**src/rtl/rx_bit_sampler_if.sv**
```systemverilog
// Signal bundle between the UART RX control side and the oversampling bit sampler.
// The control side drives line, ratio and enable; the sampler returns the voted bit and counters.
interface rx_bit_sampler_if;
    logic       RX_IN;
    logic [5:0] prescale;
    logic       enable;
    logic       sampled_bit;
    logic       finish_s;
    logic [3:0] bit_cnt;
    logic [5:0] edge_cnt;
    logic       cfg_err;

    modport master (
        output RX_IN,
        output prescale,
        output enable,
        input  sampled_bit,
        input  finish_s,
        input  bit_cnt,
        input  edge_cnt,
        input  cfg_err
    );

    modport slave (
        input  RX_IN,
        input  prescale,
        input  enable,
        output sampled_bit,
        output finish_s,
        output bit_cnt,
        output edge_cnt,
        output cfg_err
    );
endinterface

```
**src/rtl/rx_bit_sampler.sv**
```systemverilog
// UART RX oversampling front end: counts clocks per bit, majority-votes three
// mid-bit samples and tracks the bit index within the frame.
module rx_bit_sampler #(
    parameter int unsigned FRAME_BITS   = 11,
    parameter int unsigned DEF_PRESCALE = 8
) (
    input  logic             CLK,
    input  logic             RST,
    rx_bit_sampler_if.slave  bus
);

    localparam logic [5:0] DEF_P    = 6'(DEF_PRESCALE);
    localparam logic [3:0] LAST_BIT = 4'(FRAME_BITS - 1);

    logic [5:0] p_q, p_d;
    logic       cfg_err_q, cfg_err_d;
    logic [5:0] edge_cnt_q, edge_cnt_d;
    logic [3:0] bit_cnt_q, bit_cnt_d;
    logic [1:0] shift_q, shift_d;
    logic       sampled_bit_q, sampled_bit_d;
    logic       finish_s_q, finish_s_d;

    logic       prescale_legal;
    logic [5:0] mid;
    logic       edge_last;
    logic       vote;

    assign prescale_legal = !bus.prescale[0] && (bus.prescale >= 6'd6) && (bus.prescale <= 6'd32);
    assign mid            = {1'b0, p_q[5:1]};
    assign edge_last      = (edge_cnt_q == p_q - 6'd1);
    // shift_q holds the two earlier samples; the third is taken straight off the line.
    assign vote           = (shift_q[1] & shift_q[0]) | (shift_q[1] & bus.RX_IN) | (shift_q[0] & bus.RX_IN);

    always_comb begin
        p_d           = p_q;
        cfg_err_d     = cfg_err_q;
        edge_cnt_d    = edge_cnt_q;
        bit_cnt_d     = bit_cnt_q;
        shift_d       = shift_q;
        sampled_bit_d = sampled_bit_q;
        finish_s_d    = 1'b0;

        if (!bus.enable) begin
            p_d        = prescale_legal ? bus.prescale : DEF_P;
            cfg_err_d  = !prescale_legal;
            edge_cnt_d = '0;
            bit_cnt_d  = '0;
            shift_d    = '0;
        end else begin
            if (edge_last) begin
                edge_cnt_d = '0;
                bit_cnt_d  = (bit_cnt_q == LAST_BIT) ? '0 : bit_cnt_q + 4'd1;
            end else begin
                edge_cnt_d = edge_cnt_q + 6'd1;
            end

            if ((edge_cnt_q == mid - 6'd1) || (edge_cnt_q == mid)) begin
                shift_d = {shift_q[0], bus.RX_IN};
            end

            if (edge_cnt_q == mid + 6'd1) begin
                sampled_bit_d = vote;
                finish_s_d    = 1'b1;
            end
        end
    end

    always_ff @(posedge CLK or negedge RST) begin
        if (!RST) begin
            p_q           <= DEF_P;
            cfg_err_q     <= 1'b0;
            edge_cnt_q    <= '0;
            bit_cnt_q     <= '0;
            shift_q       <= '0;
            sampled_bit_q <= 1'b1;
            finish_s_q    <= 1'b0;
        end else begin
            p_q           <= p_d;
            cfg_err_q     <= cfg_err_d;
            edge_cnt_q    <= edge_cnt_d;
            bit_cnt_q     <= bit_cnt_d;
            shift_q       <= shift_d;
            sampled_bit_q <= sampled_bit_d;
            finish_s_q    <= finish_s_d;
        end
    end

    assign bus.sampled_bit = sampled_bit_q;
    assign bus.finish_s    = finish_s_q;
    assign bus.bit_cnt     = bit_cnt_q;
    assign bus.edge_cnt    = edge_cnt_q;
    assign bus.cfg_err     = cfg_err_q;

endmodule

```
**src/flat_wrapper.sv**
```systemverilog
// flat-port wrapper written by rule: the top's interface ports become plain ports
module rx_bit_sampler_flat 
#(
    parameter int unsigned FRAME_BITS   = 11,
    parameter int unsigned DEF_PRESCALE = 8
)
  (CLK, RST, bus_RX_IN, bus_prescale, bus_enable, bus_sampled_bit, bus_finish_s, bus_bit_cnt, bus_edge_cnt, bus_cfg_err);
  rx_bit_sampler_if bus_i ();
  input  logic CLK;
  input  logic RST;
  input wire logic [$bits(bus_i.RX_IN)-1:0] bus_RX_IN;
  input wire logic [$bits(bus_i.prescale)-1:0] bus_prescale;
  input wire logic [$bits(bus_i.enable)-1:0] bus_enable;
  output wire logic [$bits(bus_i.sampled_bit)-1:0] bus_sampled_bit;
  output wire logic [$bits(bus_i.finish_s)-1:0] bus_finish_s;
  output wire logic [$bits(bus_i.bit_cnt)-1:0] bus_bit_cnt;
  output wire logic [$bits(bus_i.edge_cnt)-1:0] bus_edge_cnt;
  output wire logic [$bits(bus_i.cfg_err)-1:0] bus_cfg_err;
  assign bus_i.RX_IN = bus_RX_IN;
  assign bus_i.prescale = bus_prescale;
  assign bus_i.enable = bus_enable;
  assign bus_sampled_bit = bus_i.sampled_bit;
  assign bus_finish_s = bus_i.finish_s;
  assign bus_bit_cnt = bus_i.bit_cnt;
  assign bus_edge_cnt = bus_i.edge_cnt;
  assign bus_cfg_err = bus_i.cfg_err;
  rx_bit_sampler #(.FRAME_BITS(FRAME_BITS), .DEF_PRESCALE(DEF_PRESCALE)) u_core (.CLK(CLK), .RST(RST), .bus(bus_i));
endmodule
```
**config.mk**
```make
export PLATFORM = asap7
export DESIGN_NAME = rx_bit_sampler_flat
export DESIGN_NICKNAME = d
export VERILOG_FILES = /design/src/rtl/rx_bit_sampler_if.sv /design/src/rtl/rx_bit_sampler.sv /design/src/flat_wrapper.sv
export SDC_FILE = /design/constraint.sdc
export NUM_CORES = 1
export LEC_CHECK = 0
export BUFFER_PORTS_ARGS = -buffer_cell BUFx2_ASAP7_75t_R
export CAP_MARGIN = 30
export CORE_MARGIN = 1.2
export CORE_UTILIZATION = 54
export CORNER = TC
export CTS_BUF_LIST = BUFx8_ASAP7_75t_R
export DETAILED_ROUTE_END_ITERATION = 10
export HOLD_SLACK_MARGIN = 6.0
export PLACE_DENSITY = 0.83
export SLEW_MARGIN = 20
export SYNTH_ARGS = -nofsm -noshare
export SYNTH_HDL_FRONTEND = slang
export SYNTH_SLANG_ARGS = --single-unit
```
**constraint.sdc**
```tcl
# times in ps, capacitances in fF
create_clock -name CLK -period 260 [get_ports CLK]
set_input_delay 13 -clock CLK [delete_from_list [all_inputs] [get_ports CLK]]
set_output_delay 13 -clock CLK [all_outputs]
set_load 1 [all_outputs]
```
==> results.json, run 1 <==
{
  "status": "finished with violations",
  "violations": "negative setup slack",
  "clk_pin_slew_ps": 16,
  "cts_root_buf": "BUFx8",
  "drtIter0Drc": 11,
  "path_max_fanout": 7,
  "grt_pass1_wl_um": 752,
  "p_comb_frac": 0.349,
  "crit_path_start_kind": "flop",
  "seq_area_um2": 7.58,
  "start_util": 0.564,
  "place_inst": 271,
  "grt_max_degree": 22,
  "area_growth_pct": 31.8,
  "tritoncts": "built",
  "core_area_um2": 39.6,
  "syn_inst": 166,
  "clock-sinks": 20,
  "p_leak_nw": 27.0,
  "maxCapViolCount": 0,
  "critPathKind": "flop to flop",
  "critical_path.slowest_cell": "DFFASRHQNx1",
  "drive_gt1_frac": 0.469,
  "end_kind": "flop",
  "first_pass_iters": 3,
  "final_common_cell": "BUFx2",
  "dieHeight_um": 8.83,
  "syn_avg_cell_area_um2": 0.134,
  "worst_pin_slew_ps": 86.5,
  "crit_path_end": "u_core.bus.bit_cnt[3]$_DFFE_PN0P_",
  "routed_wirelength_um": 458,
  "rsz0062_at_grt": "yes",
  "clock_path_buffers": 2,
  "clk_latency_ps": 45,
  "finalNetCount": 256,
  "dpl.hpwl_um": 358,
  "ys_warn_count": 1,
  "r2r_cells": 7,
  "grt_usage": 0.0749,
  "cp.arrival_ps": 327,
  "dieArea_um2": 77.9,
  "swShare": 0.322,
  "synth-seq-cells": 20,
  "dr_total_vias": 1778,
  "powerDensity_nw_per_um2": 7560,
  "fin_area_um2": 29.4,
  "hold_viol": 0,
  "fillers": 182,
  "first_global_vias": 1721,
  "final_cell_mix": "BUFx2, BUFx3, INVx1, DFFASRHQNx1, TIEHIx1",
  "wl_per_cell_um": 1.57,
  "multiInputGateArea_um2": 12.5,
  "seq_power_share": 0.324,
  "placed_area_um2": 27.5,
  "setup_tns_ps": -284,
  "cts_buffers": 3,
  "setup_violations": 13,
  "htree_levels": 1,
  "slowest_delay_ps": 69,
  "wl_m2_um": 150,
  "cellInternalPower_mw": 0.151,
  "gp_congestion": 0.505,
  "r2r_slack_ps": -39,
  "slew-limit-headroom": 0.730,
  "antennaDiodeCount": 0,
  "setup_ws_ps": -38.5,
  "fin_crit_sh": 1.15,
  "core.rowCount": 23,
  "maxSlewViolCount": 0,
  "timing.fmax_ghz": 3.35,
  "synthArstFlopShare": 1.00,
  "drcViolationCount": 0,
  "clkPwrFrac": 0.328,
  "synth_area_um2": 22.3,
  "die_width_um": 8.83,
  "crit_chain": "BUFx6f, AND3x1, XNOR2x1, OR5x2, OR4x1, AOI21x1, OA21x2",
  "top_layer": "M5",
  "switchingPower_mw": 0.0716,
  "peakVddDrop_mv": 3.88,
  "worstHoldPathType": "input port to flop",
  "stdcell_count": 291,
  "p_total_mw": 0.222,
  "dr_wl_m4_um": 40,
  "viasPerCell": 6.11,
  "ys_seq_area_frac": 0.340,
  "fin_crit_ps": 299,
  "timing.rr.start": "u_core.p_q[2]$_DFFE_PN0N_",
  "overflow": 0,
  "cp-startpoint": "u_core.p_q[2]$_DFFE_PN0N_",
  "synth.distinct_cells": 35,
  "required_ps": 288,
  "ant_nets": 0,
  "synth_ff_type": "DFFASRHQNx1",
  "rr_endpoint": "u_core.bus.bit_cnt[3]$_DFFE_PN0P_",
  "pin_count": 23,
  "portBuffers": 22,
  "m3_wirelength_um": 258,
  "skew_ps": 1.54
}
-- critical path, delay by kind of cell (launching register included) --
kind                   cells  cell delay, ps
AO/OA/AOI/OAI              2              37
XOR/XNOR                   1              21
buffers and inverters      1              28
flip-flops                 1              69
AND/OR/NAND/NOR            3             125
-- synthesized netlist by cell type, drive strengths merged (2+ instances only) --
master | count | area, um2
AND4 | 2 | 0.219
OA211 | 4 | 0.467
NAND2 | 9 | 0.787
OR3 | 7 | 0.612
AND2 | 10 | 0.933
BUF | 11 | 1.21
XOR2 | 5 | 0.802
INV | 22 | 0.977
OA21 | 4 | 0.408
AOI21 | 6 | 0.700
XNOR2 | 13 | 2.17
OR4 | 3 | 0.306
OR2 | 4 | 0.350
DFFASRHQN | 20 | 7.58
AO21 | 11 | 0.962
NOR2 | 5 | 0.437
AO32 | 3 | 0.350
AND3 | 15 | 1.36
AO22 | 3 | 0.394
-- cell families after synthesis --
family,count (synthesis),synth area share
adders and majority gates,1,0.00588
buffers and inverters,33,0.0980
other,1,0.00196
and+or+nand+nor,57,0.235
DFF,20,0.340
AOI/OAI and AO/OA,36,0.186
xor gates and xnor gates,18,0.133
-- registers in the layout, summed over array words and instances, names as in the netlist --
register,flops
u_core.bus.bit_cnt,4
u_core.p_q,5
u_core.bus.sampled_bit,1
u_core.shift_q,2
u_core.bus.edge_cnt,6
u_core.bus.finish_s,1
u_core.bus.cfg_err,1
-- repair_timing --
| item | CTS | global route |
|---|---|---|
| setup buffers | 2 | 1 |
| pin swaps | 2 | 2 |
| setup endpoints to repair | 13 | 13 |
| hold endpoints to repair | 26 | 0 |
| hold buffers | 13 | 0 |
| gates resized for setup | 2 | 0 |
-- final cells by class --
class,count,share of cell area
clock inverters,1,0.00248
repair buffers,67,0.188
clock buffers,3,0.0178
inverters,22,0.0337
multi-input cells,112,0.425
flip-flops and latches,20,0.258
tie cells,20,0.0297
well taps,46,0.0456
-- power by group through the flow --
stage,Combinational [mW],Sequential [mW],Clock (mW)
3_5_place_dp,0.0727,0.0734,0
4_1_cts,0.0771,0.0720,0.0730
2_1_floorplan,0.0547,0.0714,0
3_3_place_gp,0.0712,0.0732,0
6_report,0.0776,0.0720,0.0729
5_1_grt,0.0817,0.0725,0.0759
-- per-stage QoR --
stage | setup WS (ps) | util | hold slack (ps)
floorplan | -29.4 | - | -13.7
global placement | -28.2 | 0.696 | 28.3
detailed placement | -34.6 | 0.696 | 29.5
CTS | -36.3 | 0.741 | 7.33
global route | -42.9 | 0.743 | 7.22
finish | -38.5 | 0.743 | 7.07
-- per-layer routing --
layer / up-vias / GRT usage
M5: 0 / 0.0132
M4: 14 / 0.0212
M7: - / 0
M3: 95 / 0.176
M6: 0 / 0
M2: 987 / 0.148
M1: 682 / -
-- worst min-delay path by stage --
stage | startpoint | endpoint | slack (ps) | depth (start not counted)
floorplan | RST | u_core.bus.sampled_bit$_DFFE_PN1P_ | -14 | 0
global placement | RST | u_core.shift_q[1]$_DFFE_PN0P_ | 28 | 1
detailed placement | RST | u_core.shift_q[0]$_DFFE_PN0P_ | 29 | 1
CTS | bus_prescale[4] | u_core.p_q[4]$_DFFE_PN0N_ | 7 | 3
global route | bus_prescale[4] | u_core.p_q[4]$_DFFE_PN0N_ | 7 | 3
finish | bus_prescale[4] | u_core.p_q[4]$_DFFE_PN0N_ | 7 | 3
No activity file was read; power rests on OpenSTA's default activity.
==> inputs of run 2 (changes only) <==
Settings changed: CORE_ASPECT_RATIO from default to 0.75, CTS_BUF_LIST BUFx8_ASAP7_75t_R to BUFx4_ASAP7_75t_R, CTS_CLUSTER_DIAMETER from default to 50.
==> run 2 against run 1 <==
Against the previous run:
- the run still ends with negative setup slack unresolved
- clock skew rose by 1.3 ps
- sequential share of layout area fell by 0.34 points
- worst setup slack improved by 3.5 ps
==> results.json, run 2 (same netlist as run 1, synthesis figures left out) <==
{
  "status": "finished with violations",
  "violations": "negative setup slack",
  "grt_pass1_wl_um": 786,
  "cellInternalPower_mw": 0.133,
  "worstHoldPathType": "input port to flop",
  "drtIter0Drc": 24,
  "dieHeight_um": 7.97,
  "p_leak_nw": 27.7,
  "routed_wirelength_um": 479,
  "start_util": 0.562,
  "maxSlewViolCount": 0,
  "fin_crit_sh": 1.13,
  "p_comb_frac": 0.404,
  "tritoncts": "built",
  "finalNetCount": 266,
  "grt_usage": 0.0789,
  "htree_levels": 1,
  "clk_pin_slew_ps": 21,
  "pin_count": 23,
  "cp.arrival_ps": 332,
  "overflow": 0,
  "core.rowCount": 20,
  "grt_max_degree": 21,
  "largest_register_ffs": 6,
  "cts_buffers": 3,
  "drive_gt1_frac": 0.496,
  "first_global_vias": 1734,
  "area_growth_pct": 33.6,
  "core_area_um2": 39.7,
  "powerDensity_nw_per_um2": 6750,
  "clkPwrFrac": 0.240,
  "clock_path_buffers": 2,
  "final_cell_mix": "BUFx2, BUFx3, INVx1, DFFASRHQNx1, TIEHIx1",
  "critPathKind": "flop to flop",
  "dpl.hpwl_um": 362,
  "dr_total_vias": 1815,
  "critical_path.slowest_cell": "DFFASRHQNx1",
  "peakVddDrop_mv": 2.62,
  "wl_per_cell_um": 1.63,
  "setup_ws_ps": -35.0,
  "worst_pin_slew_ps": 91.6,
  "gp_congestion": 0.531,
  "antennaDiodeCount": 0,
  "dieArea_um2": 78.2,
  "clk_latency_ps": 52,
  "crit_chain": "AND4x2, XNOR2x1, OR5x2, OR4x1, AOI21x1, OA21x2",
  "clock-sinks": 20,
  "rsz0062_at_grt": "yes",
  "m4_usage": 0.0209,
  "fillers": 184,
  "use_m3": 0.176,
  "seq_power_share": 0.357,
  "slowest_delay_ps": 78,
  "p_total_mw": 0.201,
  "required_ps": 297,
  "ant_nets": 0,
  "swShare": 0.339,
  "hold_viol": 0,
  "path_max_fanout": 5,
  "cts_root_buf": "BUFx4",
  "viasPerCell": 6.17,
  "top_usage_layer": "M3",
  "crit_path_start_kind": "flop",
  "use_m2": 0.168,
  "switchingPower_mw": 0.0681,
  "dp_slack_ps": -35.1,
  "first_pass_iters": 4,
  "drcViolationCount": 0,
  "final_common_cell": "BUFx2",
  "skew_ps": 2.82,
  "die_width_um": 9.82,
  "fin_crit_ps": 295,
  "end_kind": "flop",
  "fin_util": 0.751,
  "slew-limit-headroom": 0.714,
  "setup_tns_ps": -277,
  "setup_violations": 13,
  "portBuffers": 22,
  "timing.fmax_ghz": 3.39,
  "maxCapViolCount": 0
}
-- run 2: changes by cell type in the layout (fill, tap and decap cells not counted), moves of 2 or more --
cell / previous run / this run
BUFx2: 35 / 43
BUFx4: 0 / 3
BUFx3: 29 / 31
BUFx8: 3 / 0
-- run 2: per-stage QoR --
step,instances,cell area (um2),hold WS [ps]
3_3_place_gp,266,27.4,29.6
6_report,294,29.8,10.2
4_1_cts,294,29.8,7.02
3_5_place_dp,266,27.4,29.7
2_1_floorplan,185,23.1,-13.7
5_1_grt,294,29.8,9.61
-- run 2: layout make-up --
cell class              count  area, um2  share of cell area
multi-input cells         112       12.6               0.422
flip-flops and latches     20       7.58               0.254
repair buffers             77       6.28               0.211
well taps                  40       1.17              0.0391
inverters                  22       1.02              0.0342
tie cells                  20      0.875              0.0294
clock buffers               3      0.306              0.0103
-- run 2: what timing repair did --
action                     CTS  global route
setup buffers                4             0
hold endpoints to repair    28             0
pin swaps                    8             8
gates resized for setup      7             0
hold buffers                21             0
setup endpoints to repair   13            13
-- run 2: power by group through the flow --
| stage | clock network [mW] | logic [mW] | registers [mW] |
|---|---|---|---|
| finish | 0.0482 | 0.0812 | 0.0718 |
| global route | 0.0515 | 0.0850 | 0.0721 |
| CTS | 0.0490 | 0.0806 | 0.0717 |
| detailed placement | 0 | 0.0726 | 0.0736 |
| global placement | 0 | 0.0713 | 0.0734 |
| floorplan | 0 | 0.0547 | 0.0714 |
-- run 2: path summary, 6_finish.rpt --
check / from / slack, ps / to / depth (start not counted)
setup / recovery: u_core.p_q[3]$_DFFE_PN1N_ / -35 / u_core.bus.bit_cnt[3]$_DFFE_PN0P_ / 6
hold / removal: bus_prescale[5] / 10 / u_core.bus.cfg_err$_DFFE_PN0N_ / 4
setup reg to reg: u_core.p_q[3]$_DFFE_PN1N_ / -35 / u_core.bus.bit_cnt[3]$_DFFE_PN0P_ / 6
hold reg to reg: u_core.bus.cfg_err$_DFFE_PN0N_ / 58 / u_core.bus.cfg_err$_DFFE_PN0N_ / 1
max in group asynchronous: RST / 193 / u_core.p_q[3]$_DFFE_PN1N_ / 4
min in group asynchronous: RST / 16 / u_core.bus.edge_cnt[1]$_DFF_PN0_ / 4
-- run 2: metal layers --
metal | routed length [um] | share of wire
M2 | 182 | 0.38
M3 | 244 | 0.51
M4 | 38 | 0.079
M5 | 13 | 0.027
M6 | 0 | 0
M7 | 0 | 0
-- run 2: worst max-delay path, delay by kind of cell, from the launching register on --
kind            cells  cell delay, ps
compound gates      2              37
xor+xnor            1              10
flops               1              78
simple gates        3             154
==> inputs of run 3 (changes only) <==
Settings changed: CORE_UTILIZATION 54 to 40, PLACE_DENSITY 0.83 to default, PLACE_DENSITY_LB_ADDON from default to 0.25, SKIP_LAST_GASP from default to 1.
==> run 3 against run 2 <==
Against the previous run:
- non-clock buffer count down 4
- critical path depth unchanged
- utilization down 20 points
- the flow still finishes with violations (negative setup slack)
- flip-flop and latch count unchanged
- sequential share of layout area up 0.34 points
- largest cell class unchanged
==> results.json, run 3 (same netlist as run 1, synthesis figures left out) <==
{
  "status": "finished with violations",
  "violations": "negative setup slack",
  "first_global_vias": 1632,
  "rsz0062_at_grt": "yes",
  "dpl.hpwl_um": 345,
  "worstHoldPathType": "input port to flop",
  "cts_buffers": 3,
  "m3_wirelength_um": 206,
  "clkPwrFrac": 0.249,
  "drive_gt1_frac": 0.480,
  "largest_register_ffs": 6,
  "finalNetCount": 262,
  "switchingPower_mw": 0.0674,
  "maxSlewViolCount": 0,
  "antennaDiodeCount": 0,
  "cts_root_buf": "BUFx4",
  "final_cell_mix": "BUFx2, BUFx3, INVx1, DFFASRHQNx1, TIEHIx1",
  "htree_levels": 1,
  "final_common_cell": "BUFx2",
  "p_leak_nw": 26.4,
  "end_kind": "flop",
  "seq_power_share": 0.358,
  "fin_crit_sh": 1.13,
  "die_width_um": 11.0,
  "fin_crit_ps": 293,
  "portBuffers": 22,
  "worst_pin_slew_ps": 94.2,
  "hold_viol": 0,
  "clk_pin_slew_ps": 23,
  "core.rowCount": 23,
  "clk_latency_ps": 52,
  "grt_usage": 0.0588,
  "skew_ps": 2.34,
  "ant_nets": 0,
  "use_m3": 0.116,
  "dieHeight_um": 8.87,
  "routed_wirelength_um": 442,
  "path_max_fanout": 5,
  "swShare": 0.340,
  "dr_wl_m4_um": 30,
  "first_pass_iters": 2,
  "grt_max_degree": 21,
  "cp.arrival_ps": 330,
  "start_util": 0.421,
  "overflow": 0,
  "dr_total_vias": 1724,
  "dieArea_um2": 97.7,
  "crit_path_start_kind": "flop",
  "grt_pass1_wl_um": 746,
  "clock-sinks": 20,
  "tritoncts": "built",
  "drtIter0Drc": 5,
  "p_total_mw": 0.198,
  "core_area_um2": 53.0,
  "slew-limit-headroom": 0.706,
  "m4_usage": 0.0191,
  "timing.fmax_ghz": 3.41,
  "use_m2": 0.137,
  "cellInternalPower_mw": 0.131,
  "required_ps": 296,
  "setup_ws_ps": -33.2,
  "powerDensity_nw_per_um2": 6750,
  "gp_congestion": 0.540,
  "critPathKind": "flop to flop",
  "fin_util": 0.555,
  "top_usage_layer": "M2",
  "maxCapViolCount": 0,
  "wl_per_cell_um": 1.49,
  "p_comb_frac": 0.393,
  "setup_violations": 12,
  "pin_count": 23,
  "area_growth_pct": 31.8,
  "peakVddDrop_mv": 3.01,
  "wl_m2_um": 190,
  "clock_path_buffers": 2,
  "r2r_slack_ps": -33,
  "viasPerCell": 5.82,
  "drcViolationCount": 0
}
run 3: worst paths after layout:
check | start | endpoint | cells past startpoint
setup / recovery | u_core.p_q[3]$_DFFE_PN1N_ | u_core.bus.bit_cnt[3]$_DFFE_PN0P_ | 6
hold / removal | bus_enable | u_core.bus.bit_cnt[0]$_DFFE_PN0P_ | 3
setup reg to reg | u_core.p_q[3]$_DFFE_PN1N_ | u_core.bus.bit_cnt[3]$_DFFE_PN0P_ | 6
hold reg to reg | u_core.bus.cfg_err$_DFFE_PN0N_ | u_core.bus.cfg_err$_DFFE_PN0N_ | 1
max in group asynchronous | RST | u_core.bus.sampled_bit$_DFFE_PN1P_ | 4
min in group asynchronous | RST | u_core.bus.cfg_err$_DFFE_PN0N_ | 4
run 3: per-layer routing:
layer,up-vias,part of all wire
M2,934,0.43
M4,15,0.068
M7,-,0
M1,696,-
M6,0,0
M3,79,0.47
M5,0,0.032
run 3: repair_timing:
action                                  CTS  global route
pin swaps                                 8             2
cloned                                    0             0
setup buffers                             3             0
hold buffers                             19             0
resized for setup                         2             0
endpoints found under the hold margin    31             0
endpoints found under the setup margin   12            13
run 3: metrics by stage:
stage | instances | area [um2] | hold slack (ps) | setup TNS [ps] | setup WS (ps)
after floorplan | 185 | 23.1 | -13.7 | -135 | -29.4
after global placement | 271 | 27.4 | 30.3 | -248 | -31.3
after detailed placement | 271 | 27.4 | 30.8 | -274 | -34.2
after CTS | 296 | 29.4 | 7.27 | -260 | -32.8
after global routing | 296 | 29.4 | 7.99 | -388 | -42.5
final | 296 | 29.4 | 7.75 | -263 | -33.2
run 3: cell type report:
cell class / count / area, um2
tap: 46 / 1.34
inverter: 22 / 0.991
multi-input combinational: 112 / 12.5
clock buffer: 3 / 0.306
timing repair buffer: 73 / 5.82
sequential: 20 / 7.58
fill: 289 / 23.6
tie: 20 / 0.875
run 3: power by group through the flow:
| stage | combinational, mW | clock (mW) | sequential, mW |
|---|---|---|---|
| floorplan | 0.0547 | 0 | 0.0714 |
| global placement | 0.0724 | 0 | 0.0729 |
| detailed placement | 0.0725 | 0 | 0.0729 |
| CTS | 0.0781 | 0.0498 | 0.0710 |
| global route | 0.0825 | 0.0523 | 0.0714 |
| finish | 0.0780 | 0.0495 | 0.0710 |
run 3: worst max-delay path, stage by stage (launching register included):
cell	delay (ps)
DFFASRHQNx1	80
AND4x2	35
XNOR2x1	20
OR5x2	62
OR4x1	44
AOI21x1	12
OA21x2	24
